===== src/rtl/cordic_arbiter.sv =====
// cordic_arbiter: round-robin arbiter sharing one sin/cos CORDIC core among NREQ requesters.
// Optional WAIT timeout is compiled in with `define CORDIC_ARB_TIMEOUT_EN.
`timescale 1ns/1ps
module cordic_arbiter #(
  parameter int NREQ    = 4,
  parameter int SZ      = 16,
  parameter int TIMEOUT = 64,
  localparam int IDW    = (NREQ > 1) ? $clog2(NREQ) : 1
) (
  input  logic                 clk,
  input  logic                 rst_n,
  input  logic [NREQ-1:0]      req_valid,
  input  logic [32*NREQ-1:0]   req_angle,
  output logic [NREQ-1:0]      req_ready,
  output logic                 rsp_valid,
  output logic [IDW-1:0]       rsp_id,
  output logic signed [SZ:0]   rsp_cos,
  output logic signed [SZ:0]   rsp_sin,
  output logic                 rsp_err,
  output logic                 busy,
  output logic                 cordic_strobe,
  output logic [31:0]          cordic_angle,
  input  logic                 cordic_done,
  input  logic signed [SZ:0]   cordic_cos,
  input  logic signed [SZ:0]   cordic_sin
);

  if (TIMEOUT < 1) begin : g_bad_timeout
    $error("cordic_arbiter: TIMEOUT must be at least 1");
  end

  typedef enum logic [1:0] {IDLE, ISSUE, WAIT, RESP} state_t;

  state_t                state_q, state_d;
  logic [IDW-1:0]        rr_ptr;
  logic                  gnt_found;
  logic [IDW-1:0]        gnt_idx;
  logic [31:0]           gnt_angle;
  logic                  accept;
  logic [31:0]           angle_p1;
  logic [IDW-1:0]        id_p1;
  logic [IDW-1:0]        rsp_id_q;
  logic signed [SZ:0]    rsp_cos_q, rsp_sin_q;

`ifdef CORDIC_ARB_TIMEOUT_EN
  localparam int CW = $clog2(TIMEOUT + 1);
  logic [CW-1:0]         wait_cnt;
  logic                  timed_out;
  logic                  rsp_err_q;
`endif

  // Circular search from rr_ptr: lowest index >= rr_ptr wins, else lowest index overall.
  always_comb begin
    gnt_found = 1'b0;
    gnt_idx   = '0;
    gnt_angle = '0;
    for (int i = NREQ - 1; i >= 0; i--) begin
      if (req_valid[i]) begin
        gnt_found = 1'b1;
        gnt_idx   = IDW'(i);
      end
    end
    for (int i = NREQ - 1; i >= 0; i--) begin
      if (req_valid[i] && (i >= int'(rr_ptr))) begin
        gnt_idx = IDW'(i);
      end
    end
    for (int i = 0; i < NREQ; i++) begin
      if (IDW'(i) == gnt_idx) begin
        gnt_angle = req_angle[32*i +: 32];
      end
    end
  end

  always_comb begin
    state_d = state_q;
    accept  = 1'b0;
`ifdef CORDIC_ARB_TIMEOUT_EN
    timed_out = 1'b0;
`endif
    unique case (state_q)
      IDLE: begin
        if (gnt_found) begin
          accept  = 1'b1;
          state_d = ISSUE;
        end
      end
      ISSUE: state_d = WAIT;
      WAIT: begin
        if (cordic_done) begin
          state_d = RESP;
        end
`ifdef CORDIC_ARB_TIMEOUT_EN
        else if (wait_cnt == CW'(TIMEOUT - 1)) begin
          state_d   = RESP;
          timed_out = 1'b1;
        end
`endif
      end
      RESP:    state_d = IDLE;
      default: state_d = IDLE;
    endcase
  end

  always_ff @(posedge clk) begin
    if (!rst_n) begin
      state_q <= IDLE;
      rr_ptr  <= '0;
    end else begin
      state_q <= state_d;
      if (state_q == RESP) begin
        rr_ptr <= (id_p1 == IDW'(NREQ - 1)) ? '0 : id_p1 + 1'b1;
      end
    end
  end

  // Stage p1: accepted request, held for the life of the transaction.
  always_ff @(posedge clk) begin
    if (accept) begin
      angle_p1 <= gnt_angle;
      id_p1    <= gnt_idx;
    end
  end

  // Result registers load on the WAIT->RESP edge so they stay stable until the next RESP.
  always_ff @(posedge clk) begin
    if (!rst_n) begin
      rsp_id_q  <= '0;
      rsp_cos_q <= '0;
      rsp_sin_q <= '0;
`ifdef CORDIC_ARB_TIMEOUT_EN
      rsp_err_q <= 1'b0;
`endif
    end else if ((state_q == WAIT) && (state_d == RESP)) begin
      rsp_id_q  <= id_p1;
`ifdef CORDIC_ARB_TIMEOUT_EN
      rsp_err_q <= timed_out;
      rsp_cos_q <= timed_out ? '0 : cordic_cos;
      rsp_sin_q <= timed_out ? '0 : cordic_sin;
`else
      rsp_cos_q <= cordic_cos;
      rsp_sin_q <= cordic_sin;
`endif
    end
  end

`ifdef CORDIC_ARB_TIMEOUT_EN
  always_ff @(posedge clk) begin
    if (state_q != WAIT) begin
      wait_cnt <= '0;
    end else begin
      wait_cnt <= wait_cnt + 1'b1;
    end
  end
  assign rsp_err = rst_n ? rsp_err_q : 1'b0;
`else
  assign rsp_err = 1'b0;
`endif

  // Outputs are forced low while rst_n is asserted, before the reset edge lands.
  assign req_ready     = (rst_n && accept) ? (NREQ'(1) << gnt_idx) : '0;
  assign cordic_strobe = rst_n && (state_q == ISSUE);
  assign cordic_angle  = (rst_n && ((state_q == ISSUE) || (state_q == WAIT))) ? angle_p1 : '0;
  assign busy          = rst_n && (state_q != IDLE);
  assign rsp_valid     = rst_n && (state_q == RESP);
  assign rsp_id        = rst_n ? rsp_id_q  : '0;
  assign rsp_cos       = rst_n ? rsp_cos_q : '0;
  assign rsp_sin       = rst_n ? rsp_sin_q : '0;

endmodule

===== config.mk =====
export PLATFORM = ihp-sg13g2
export DESIGN_NAME = cordic_arbiter
export DESIGN_NICKNAME = d
export VERILOG_FILES = /design/src/rtl/cordic_arbiter.sv
export SDC_FILE = /design/constraint.sdc
export NUM_CORES = 1
export LEC_CHECK = 0
export ABC_AREA = 1
export BUFFER_PORTS_ARGS = -buffer_cell sg13g2_buf_4
export CELL_PAD_IN_SITES_DETAIL_PLACEMENT = 0
export CELL_PAD_IN_SITES_GLOBAL_PLACEMENT = 1
export CORE_ASPECT_RATIO = 0.8
export CORE_MARGIN = 24
export CORE_UTILIZATION = 36
export CTS_CLUSTER_SIZE = 4
export DETAILED_ROUTE_END_ITERATION = 16
export GPL_ROUTABILITY_DRIVEN = 0
export PLACE_DENSITY = 0.94
export SETUP_SLACK_MARGIN = 0.1
export SYNTH_ARGS = -nofsm -noshare
export SYNTH_HDL_FRONTEND = slang
export SYNTH_SLANG_ARGS = --single-unit

===== constraint.sdc =====
create_clock -name clk -period 1.51 [get_ports clk]
set_input_delay 0.151 -clock clk [delete_from_list [all_inputs] [get_ports clk]]
set_output_delay 0.151 -clock clk [all_outputs]
set_load 0.02 [all_outputs]

==> impl_metrics.ini, run 1 <==
[pwr]
p_leak_nw = 722.2
vdd_drop_max_uv = 30080
p_per_area_mw_per_mm2 = 535.8

[yosys]
synthCells = 682
synth_ff_type = dfrbpq_1
synth.avg_cell_area_um2 = 13.13
synth_cell_types = 25
syn_area_mm2 = 0.008952
yosysWarnings = 1
ys_ff_latch = 74
ys_seq_area_share_pct = 40.50

[floorplan]
rows = 36
die_h_um = 189.0
core_mm2 = 0.02397
nWellTaps = 0
start_util_pct = 37.34
die_width_um = 224.3
ios = 245
dieArea_mm2 = 0.04240

[routing]
drc_errors = 0
viasPerCell = 4.915
wl_um = 27200
routed-wl-metal3_um = 12100
dr.pass1.iters = 4
ant_nets = 0
drt_iter0_markers = 290
wl_metal4_um = 791
metal2_length_um = 14310
vias = 5377
wl_per_cell_um = 24.86

[layout]
final_util_pct = 60.07
layout_commonest_cell = buf_4
finalNetCount = 1259
antenna_cells = 0
final_cell_mix = 254 x buf_4, 161 x nand3_1, 121 x inv_1
area_growth_pct = 60.86
fin_cells = 1094
drive_gt1_share_pct = 34.28

[clock_network]
clockBufferDepth = 2
clk_transition_reported_paths_ns = 0.03
cts_buffers = 17
clk_latency_ns = 0.30
cts_num_sinks = 74
cts-root-buf = buf_8
cts.htree.levels = 4
tritoncts = done

[critical_path]
crit_chain = nor2_2 -> o21ai_1 -> buf_1 -> buf_1 -> buf_1 -> buf_1 -> buf_1 -> buf_1 -> buf_1 -> buf_2 -> buf_8 -> buf_4 -> nand2_1 -> nor2b_2
cp_data_arrival_time_ns = 1.59
end_kind = flip-flop
crit_slowest_cell = dfrbpq_2
r2r_cells = 14
crit_type = flip-flop to flip-flop
max_stage_delay_ns = 0.19
startpoint_type = flip-flop
path_max_fanout = 8
cp.required_ns = 1.69
crit_top_cell = buf_1

[placed_design]
placed_cells = 1030
place_ws_ns = 0.1456
place_hpwl_um = 23000
io_buffers = 243

[sta]
fin_tns_setup_ns = 0
slew_headroom_pct = 88.54
drv_slew = 0
min_period_ns = 1.408
timing.final.ws_setup_ns = 0.1015
drv_fanout = 1
fin_skew_ns = 0.01390
period_share_pct = 93.28
final_hold_viol_count = 0
setup_viol_count_final = 0
max_freq_mhz = 710.0
worst_pin_slew_ns = 0.2874
rsz0062_at_grt = true

[run]
drv_cap = 0

[status]
status = finished with violations
violations = fanout limit

[worst_hold_path]
hp-class = primary input to flip-flop
hold_depth = 3

[global_routing]
grt_pass1_vias = 5626
grt.total_usage_pct = 8.327
antenna_found_initial = 0
grt_max_degree = 17
grt_pass1_wl_um = 39880
grt_overflow = 0
## report_power, final
part           total, W  internal [W]  switching (W)
Combinational   0.00216       0.00112        0.00104
Clock           0.00226       0.00159       0.000666
Sequential      0.00330       0.00322      0.0000764
## timing repair
item                                   in CTS  in global routing
hold buffers                                0                  2
endpoints found under the hold margin       0                  2
gates resized for setup                    15                 55
setup endpoints to repair                  35                 60
setup buffers                              21                 18
pin swaps                                   3                 10
## flip-flops by register name, indices dropped and copies added (netlist names)
signal / count
angle_p1: 32
rsp_cos_q: 17
rsp_sin_q: 17
id_p1: 2
rr_ptr: 2
rsp_id_q: 2
state_q: 2
## layer usage
metal | global-route usage (%) | part of all wire, %
Metal4 | 0.2774 | 2.9
Metal2 | 19.94 | 53
Metal3 | 13.76 | 44
Metal5 | 0 | 0
## worst max-delay path: cells and delay by family, from the launching register on
kind                   cells  cell delay, ns
buffers and inverters     10            0.75
DFF                        1            0.19
and+or+nand+nor            3            0.21
AOI/OAI and AO/OA          1            0.13
## worst paths after layout
kind         slack (ns)      endpoint          start
max                0.10  angle_p1[18]     state_q[0]
min                0.03  rsp_sin_q[2]  cordic_sin[2]
max reg2reg        0.10  angle_p1[18]     state_q[0]
min reg2reg        0.29   rsp_id_q[1]    rsp_id_q[1]
## cell usage after synthesis (2+ instances only)
library cell | instances | area, um2
inv_1 | 115 | 626.0
a21oi_1 | 3 | 27.22
nand3_1 | 161 | 1461
inv_4 | 2 | 21.77
buf_4 | 3 | 43.55
buf_8 | 9 | 212.3
a21oi_2 | 2 | 29.03
nor3_1 | 6 | 54.43
nand2_2 | 6 | 65.32
buf_16 | 6 | 272.2
buf_2 | 19 | 172.4
nand2_1 | 109 | 791.1
nor2b_2 | 32 | 406.4
dfrbpq_1 | 74 | 3625
o21ai_1 | 4 | 36.29
a22oi_1 | 36 | 390.5
buf_1 | 16 | 116.1
nor2_1 | 72 | 522.5
## cell families after synthesis
logic type | count (synthesis) | synth area share, %
other cells | 2 | 0.1622
flops | 74 | 40.50
simple gates | 388 | 37.14
xor+xnor | 1 | 0.1622
buf+inv | 172 | 16.64
compound gates | 45 | 5.397
## area by class of cell
type / instances / area (um2)
multi-input cells: 434 / 3910
inverters: 119 / 673.1
repair buffers: 369 / 4859
clock buffers: 17 / 749.3
tie cells: 75 / 544.3
flip-flops and latches: 74 / 3632
fillers: 1322 / 9571
clock inverters: 6 / 32.66
## per-stage QoR
step | cell area (um2) | hold slack, ns | power [W]
after floorplan | 9482 | 0.2586 | 0.004504
after global placement | 12920 | 0.2866 | 0.005200
after detailed placement | 12920 | 0.2898 | 0.005233
after CTS | 13940 | 0.009524 | 0.007592
after global routing | 14400 | 0.003774 | 0.008098
final | 14400 | 0.02768 | 0.007716
No activity file was read; power rests on OpenSTA's default activity.
==> run 2: changes to the inputs <==
--- a/config.mk
+++ b/config.mk
@@ -11,11 +11,11 @@
 export CELL_PAD_IN_SITES_GLOBAL_PLACEMENT = 1
 export CORE_ASPECT_RATIO = 0.8
 export CORE_MARGIN = 24
-export CORE_UTILIZATION = 36
+export CORE_UTILIZATION = 39
 export CTS_CLUSTER_SIZE = 4
 export DETAILED_ROUTE_END_ITERATION = 16
 export GPL_ROUTABILITY_DRIVEN = 0
-export PLACE_DENSITY = 0.94
+export PLACE_DENSITY = 0.95
 export SETUP_SLACK_MARGIN = 0.1
 export SYNTH_ARGS = -nofsm -noshare
 export SYNTH_HDL_FRONTEND = slang
==> constraint.sdc (replaced) <==
create_clock -name clk -period 1.75 [get_ports clk]
set_input_delay 0.175 -clock clk [delete_from_list [all_inputs] [get_ports clk]]
set_output_delay 0.175 -clock clk [all_outputs]
set_load 0.02 [all_outputs]
==> run 2 against run 1 <==
The run still ends with fanout limit unresolved. Largest power group unchanged. Register-to-register slack improved by 0.20 ns. Highest routed layer unchanged. Clock power decreased by 14%. First-iteration DRC count down 29%. Sequential share of layout area up 1.5 points.
==> impl_metrics.ini, run 2 (synthesis results as in run 1) <==
[status]
status = finished with violations
violations = fanout limit

[critical_path]
end_kind = output port
crit_family = simple AND/OR/NAND/NOR gates
crit_end = req_ready[1]
startpoint_type = flip-flop
path_max_fanout = 8
crit_chain = nand2_2 -> nand2_2 -> nand2_2 -> nand2_1 -> nand2_2 -> buf_2 -> nor3_1 -> buf_4
crit_slowest_cell = dfrbpq_1
crit_buf_inv = 2
critical_path.startpoint = rr_ptr[1]
worst-path-stages = 8
crit_type = flip-flop to output port
crit_top_cell = nand2_2
cp.required_ns = 1.57
r2r-start = rr_ptr[1]
cp_data_arrival_time_ns = 1.36
reg2reg_slack_ns = 0.30
reg2reg_to = angle_p1[0]
r2r_cells = 11
max_stage_delay_ns = 0.24

[layout]
top_register = angle_p1
area_growth_pct = 51.52
antenna_cells = 0
multi_input_area_mm2 = 0.003834
finalNetCount = 1211
final_util_pct = 60.68
layout_commonest_cell = buf_4
largest_reg_flops = 32
filler_cell_count = 1269
final_cell_mix = 243 x buf_4, 161 x nand3_1, 121 x inv_1
register_area_mm2 = 0.003625
fin_cells = 1046
drive_gt1_share_pct = 30.02
reg_top3 = angle_p1 (32), rsp_cos_q (17), rsp_sin_q (17)

[sta]
drv_slew = 0
period_share_pct = 87.84
slew_headroom_pct = 91.99
fin_tns_setup_ns = 0
setup_viol_count_final = 0
rsz0062_at_grt = false
max_freq_mhz = 650.5
min_period_ns = 1.537
drv_fanout = 1
final_hold_viol_count = 0
worst_pin_slew_ns = 0.2010
fin_skew_ns = 0.006006

[floorplan]
start_util_pct = 40.05
dieArea_mm2 = 0.03989
die_h_um = 183.5
die_width_um = 217.4
nWellTaps = 0
core_mm2 = 0.02235
ios = 245
rows = 35

[global_routing]
grt_pass1_wl_um = 38310
grt.total_usage_pct = 8.575
grt_max_degree = 17
antenna_found_initial = 0
grt_overflow = 0
grt_pass1_vias = 5474

[placed_design]
io_buffers = 243
place_hpwl_um = 22680
placed_cells = 1019

[run]
drv_cap = 0

[clock_network]
cts_buffers = 17
clk_latency_ns = 0.29
cts-root-buf = buf_8
clockBufferDepth = 2
clk_transition_reported_paths_ns = 0.03
tritoncts = done
cts_num_sinks = 74
cts.htree.levels = 4

[routing]
vias = 5092
drt_iter0_markers = 205
viasPerCell = 4.868
wl_um = 26090
ant_nets = 0
drc_errors = 0
wl_per_cell_um = 24.94
dr.pass1.iters = 4

[pwr]
vdd_drop_max_uv = 5613
finalPower_w = 0.006401
p_per_area_mw_per_mm2 = 471.9
p_leak_nw = 649.8

[worst_hold_path]
hp-class = primary input to flip-flop
run 2: changes by cell type in the layout (fill, tap and decap cells not counted), moves of 4 or more:
cell      before  now
buf_1         77   71
buf_2         20    7
buf_4        254  243
buf_8         16    1
dfrbpq_1      70   74
dfrbpq_2       4    0
nor2_1        61   72
nor2_2        12    1
nor3_1         1    5
nor3_2         5    1
run 2: what timing repair did:
| action | 4_1_cts | 5_1_grt |
|---|---|---|
| setup buffers | 1 | 3 |
| resized for setup | 1 | 4 |
| endpoints found under the setup margin | 4 | 21 |
| pin swaps | 0 | 1 |
| hold buffers | 0 | 0 |
run 2: where the power goes:
part           switching [W]  internal, W
Clock               0.000579      0.00138
Sequential         0.0000627      0.00278
Combinational       0.000834     0.000773
Total                0.00148      0.00493
run 2: per-layer routing:
metal	GRT usage [%]	share of wire [%]	wire, um
Metal4	0	1.7	432
Metal5	0	0	0
Metal2	21.39	56	14490
Metal3	13.78	43	11160
run 2: layout make-up:
cell class              count  area share, %
flip-flops and latches     74          26.73
clock inverters             6         0.2408
inverters                 119          4.963
repair buffers            321          30.27
clock buffers              17          5.524
multi-input cells         434          28.26
tie cells                  75          4.013
run 2: worst min-delay path: stages:
cell and delay [ns]:
buf_4 0.06, inv_1 0.03, a22oi_1 0.05
run 2: through the flow:
step | worst slack, ns | hold WS (ns) | instance area (um2)
2_1_floorplan | 0.5822 | 0.2741 | 9482
3_3_place_gp | 0.3718 | 0.2857 | 12740
3_5_place_dp | 0.2995 | 0.2881 | 12740
4_1_cts | 0.1309 | 0.03743 | 13530
5_1_grt | 0.1083 | 0.03101 | 13560
6_report | 0.2128 | 0.05364 | 13560
run 2: worst min path at each step:
stage / slack (ns) / depth (start not counted) / start / endpoint
3_5_place_dp: 0.29 / 2 / rsp_id_q[0] / rsp_id_q[0]
2_1_floorplan: 0.27 / 2 / rsp_cos_q[0] / rsp_cos_q[0]
4_1_cts: 0.04 / 3 / cordic_cos[16] / rsp_cos_q[16]
5_1_grt: 0.03 / 3 / cordic_cos[2] / rsp_cos_q[2]
6_report: 0.05 / 3 / cordic_cos[2] / rsp_cos_q[2]
3_3_place_gp: 0.29 / 2 / rsp_cos_q[11] / rsp_cos_q[11]
==> run 3: changes to the inputs <==
--- a/config.mk
+++ b/config.mk
@@ -11,11 +11,12 @@
 export CELL_PAD_IN_SITES_GLOBAL_PLACEMENT = 1
 export CORE_ASPECT_RATIO = 0.8
 export CORE_MARGIN = 24
-export CORE_UTILIZATION = 39
+export CORE_UTILIZATION = 33
 export CTS_CLUSTER_SIZE = 4
 export DETAILED_ROUTE_END_ITERATION = 16
 export GPL_ROUTABILITY_DRIVEN = 0
-export PLACE_DENSITY = 0.95
+export MAX_ROUTING_LAYER = Metal4
+export PLACE_DENSITY = 0.91
 export SETUP_SLACK_MARGIN = 0.1
 export SYNTH_ARGS = -nofsm -noshare
 export SYNTH_HDL_FRONTEND = slang
==> constraint.sdc (replaced) <==
create_clock -name clk -period 1.25 [get_ports clk]
set_input_delay 0.125 -clock clk [delete_from_list [all_inputs] [get_ports clk]]
set_output_delay 0.125 -clock clk [all_outputs]
set_load 0.02 [all_outputs]
==> run 3 against run 2 <==
The flow finishes with violations (fanout limit, setup timing). Critical path type unchanged. Routed wire length rose by 9.5%. Sequential power rose by 40%. Critical path depth rose by 2. Largest cell class unchanged.
==> impl_metrics.ini, run 3 (synthesis results as in run 1) <==
[status]
status = finished with violations
violations = fanout limit, setup timing

[global_routing]
grt_pass1_vias = 5830
grt_pass1_wl_um = 41930
grt-busiest-layer = Metal2
grtUsagemetal3_pct = 12.28
antenna_found_initial = 0
grt_max_degree = 17
grt.total_usage_pct = 11.31
use_metal2_pct = 21.28
metal4_usage_pct = 0.1143
grt_overflow = 0

[placed_design]
placed_cells = 1036
place_hpwl_um = 23020
place_ws_ns = -0.006792
io_buffers = 243
dpl_cell_area_mm2 = 0.01319

[layout]
top_register = angle_p1
final_cell_mix = 221 x buf_4, 161 x nand3_1, 121 x inv_1
drive_gt1_share_pct = 39.14
layout_commonest_cell = buf_4
final_util_pct = 60.63
reg_top3 = angle_p1 (32), rsp_cos_q (17), rsp_sin_q (17)
fin_area_mm2 = 0.01601
fin_cells = 1137
finalNetCount = 1302
antenna_cells = 0
filler_cell_count = 1413
area_growth_pct = 78.84
largest_reg_flops = 32

[sta]
setup_viol_count_final = 26
fin_skew_ns = 0.006063
drv_slew = 0
final_hold_viol_count = 0
slew_headroom_pct = 92.53
drv_fanout = 1
period_share_pct = 109.2
min_period_ns = 1.365
worst_pin_slew_ns = 0.1874
timing.final.ws_setup_ns = -0.1151
rsz0062_at_grt = true
max_freq_mhz = 732.6

[floorplan]
nWellTaps = 0
rows = 38
dieArea_mm2 = 0.04534
core_mm2 = 0.02641
start_util_pct = 33.90
ios = 245
die_h_um = 195.3
die_width_um = 232.1

[critical_path]
crit_buf_inv = 5
startpoint_type = flip-flop
crit_family = simple AND/OR/NAND/NOR gates
path_max_fanout = 4
crit_type = flip-flop to output port
crit_top_cell = nor2_2
cp.required_ns = 1.12
crit_slowest_cell = dfrbpq_2
end_kind = output port
max_stage_delay_ns = 0.22
cp_data_arrival_time_ns = 1.24
crit_chain = nor2_2 -> nor2_2 -> nand2_2 -> nor2_2 -> buf_8 -> inv_8 -> buf_16 -> buf_16 -> nor3_2 -> buf_8

[clock_network]
tritoncts = done
clockBufferDepth = 2
clk_transition_reported_paths_ns = 0.03
cts_buffers = 17
cts_num_sinks = 74
cts-root-buf = buf_8
clk_latency_ns = 0.30
cts.htree.levels = 4

[routing]
ant_nets = 0
drt_iter0_markers = 281
drc_errors = 0
vias = 5549
dr.pass1.iters = 4
wl_um = 28560
wl_per_cell_um = 25.12
viasPerCell = 4.880

[pwr]
intPower_w = 0.007557
p_leak_nw = 818.6
vdd_drop_max_uv = 33040
seqPwrFrac_pct = 40.3
pwr-share-comb_pct = 31.9
p_sw_w = 0.002321
p_per_area_mw_per_mm2 = 617.0
finalPower_w = 0.009879
clkPwrFrac_pct = 27.8
swShare_pct = 23.50

[worst_hold_path]
hp-class = primary input to flip-flop

[run]
drv_cap = 0
## run 3: path summary, 6_finish.rpt
kind | start | endpoint | slack, ns | depth (start not counted)
worst max-delay path | rr_ptr[1] | req_ready[2] | -0.12 | 10
worst min-delay path | cordic_sin[5] | rsp_sin_q[5] | 0.02 | 3
worst max register to register | rr_ptr[1] | angle_p1[10] | -0.10 | 12
worst min register to register | rsp_cos_q[3] | rsp_cos_q[3] | 0.30 | 2
## run 3: timing repair
item,4_1_cts,5_1_grt
pin swaps,20,33
gates resized for setup,122,51
hold buffers,30,3
hold endpoints to repair,30,3
setup buffers,26,19
setup endpoints to repair,69,94
## run 3: worst register-to-register path, delay by kind of cell, from the launching register on
kind                   cells  stage delay (ns)
buffers and inverters      5             0.52
AND/OR/NAND/NOR            7             0.49
flip-flops                 1             0.22
## run 3: stage by stage
stage	setup TNS [ns]	hold WS, ns
after floorplan	0	0.2326
after global placement	0	0.2860
after detailed placement	-0.01847	0.2887
after CTS	-1.600	0.0004060
after global routing	-6.713	0.03306
final	-1.432	0.02433
## run 3: cell type report
type	count	area (um2)	share of cell area (%)
Sequential cell	74	3632	22.69
Clock buffer	17	749.3	4.680
Inverter	119	680.4	4.250
Multi-Input combinational cell	434	4099	25.60
Tie cell	75	544.3	3.400
Clock inverter	6	32.66	0.2040
Timing Repair Buffer	412	6272	39.18
## run 3: per-layer routing
metal   wire [um]  vias to the layer above
Metal5          0                        -
Metal2      16400                     2413
Metal4        612                        0
Metal1          -                     3049
Metal3      11550                       87
## run 3: power by group through the flow
stage	registers (W)	logic (W)	clock network, W
2_1_floorplan	0.00398	0.00146	0
5_1_grt	0.00400	0.00342	0.00291
4_1_cts	0.00398	0.00299	0.00281
6_report	0.00398	0.00316	0.00275
3_5_place_dp	0.00400	0.00243	0
3_3_place_gp	0.00399	0.00241	0
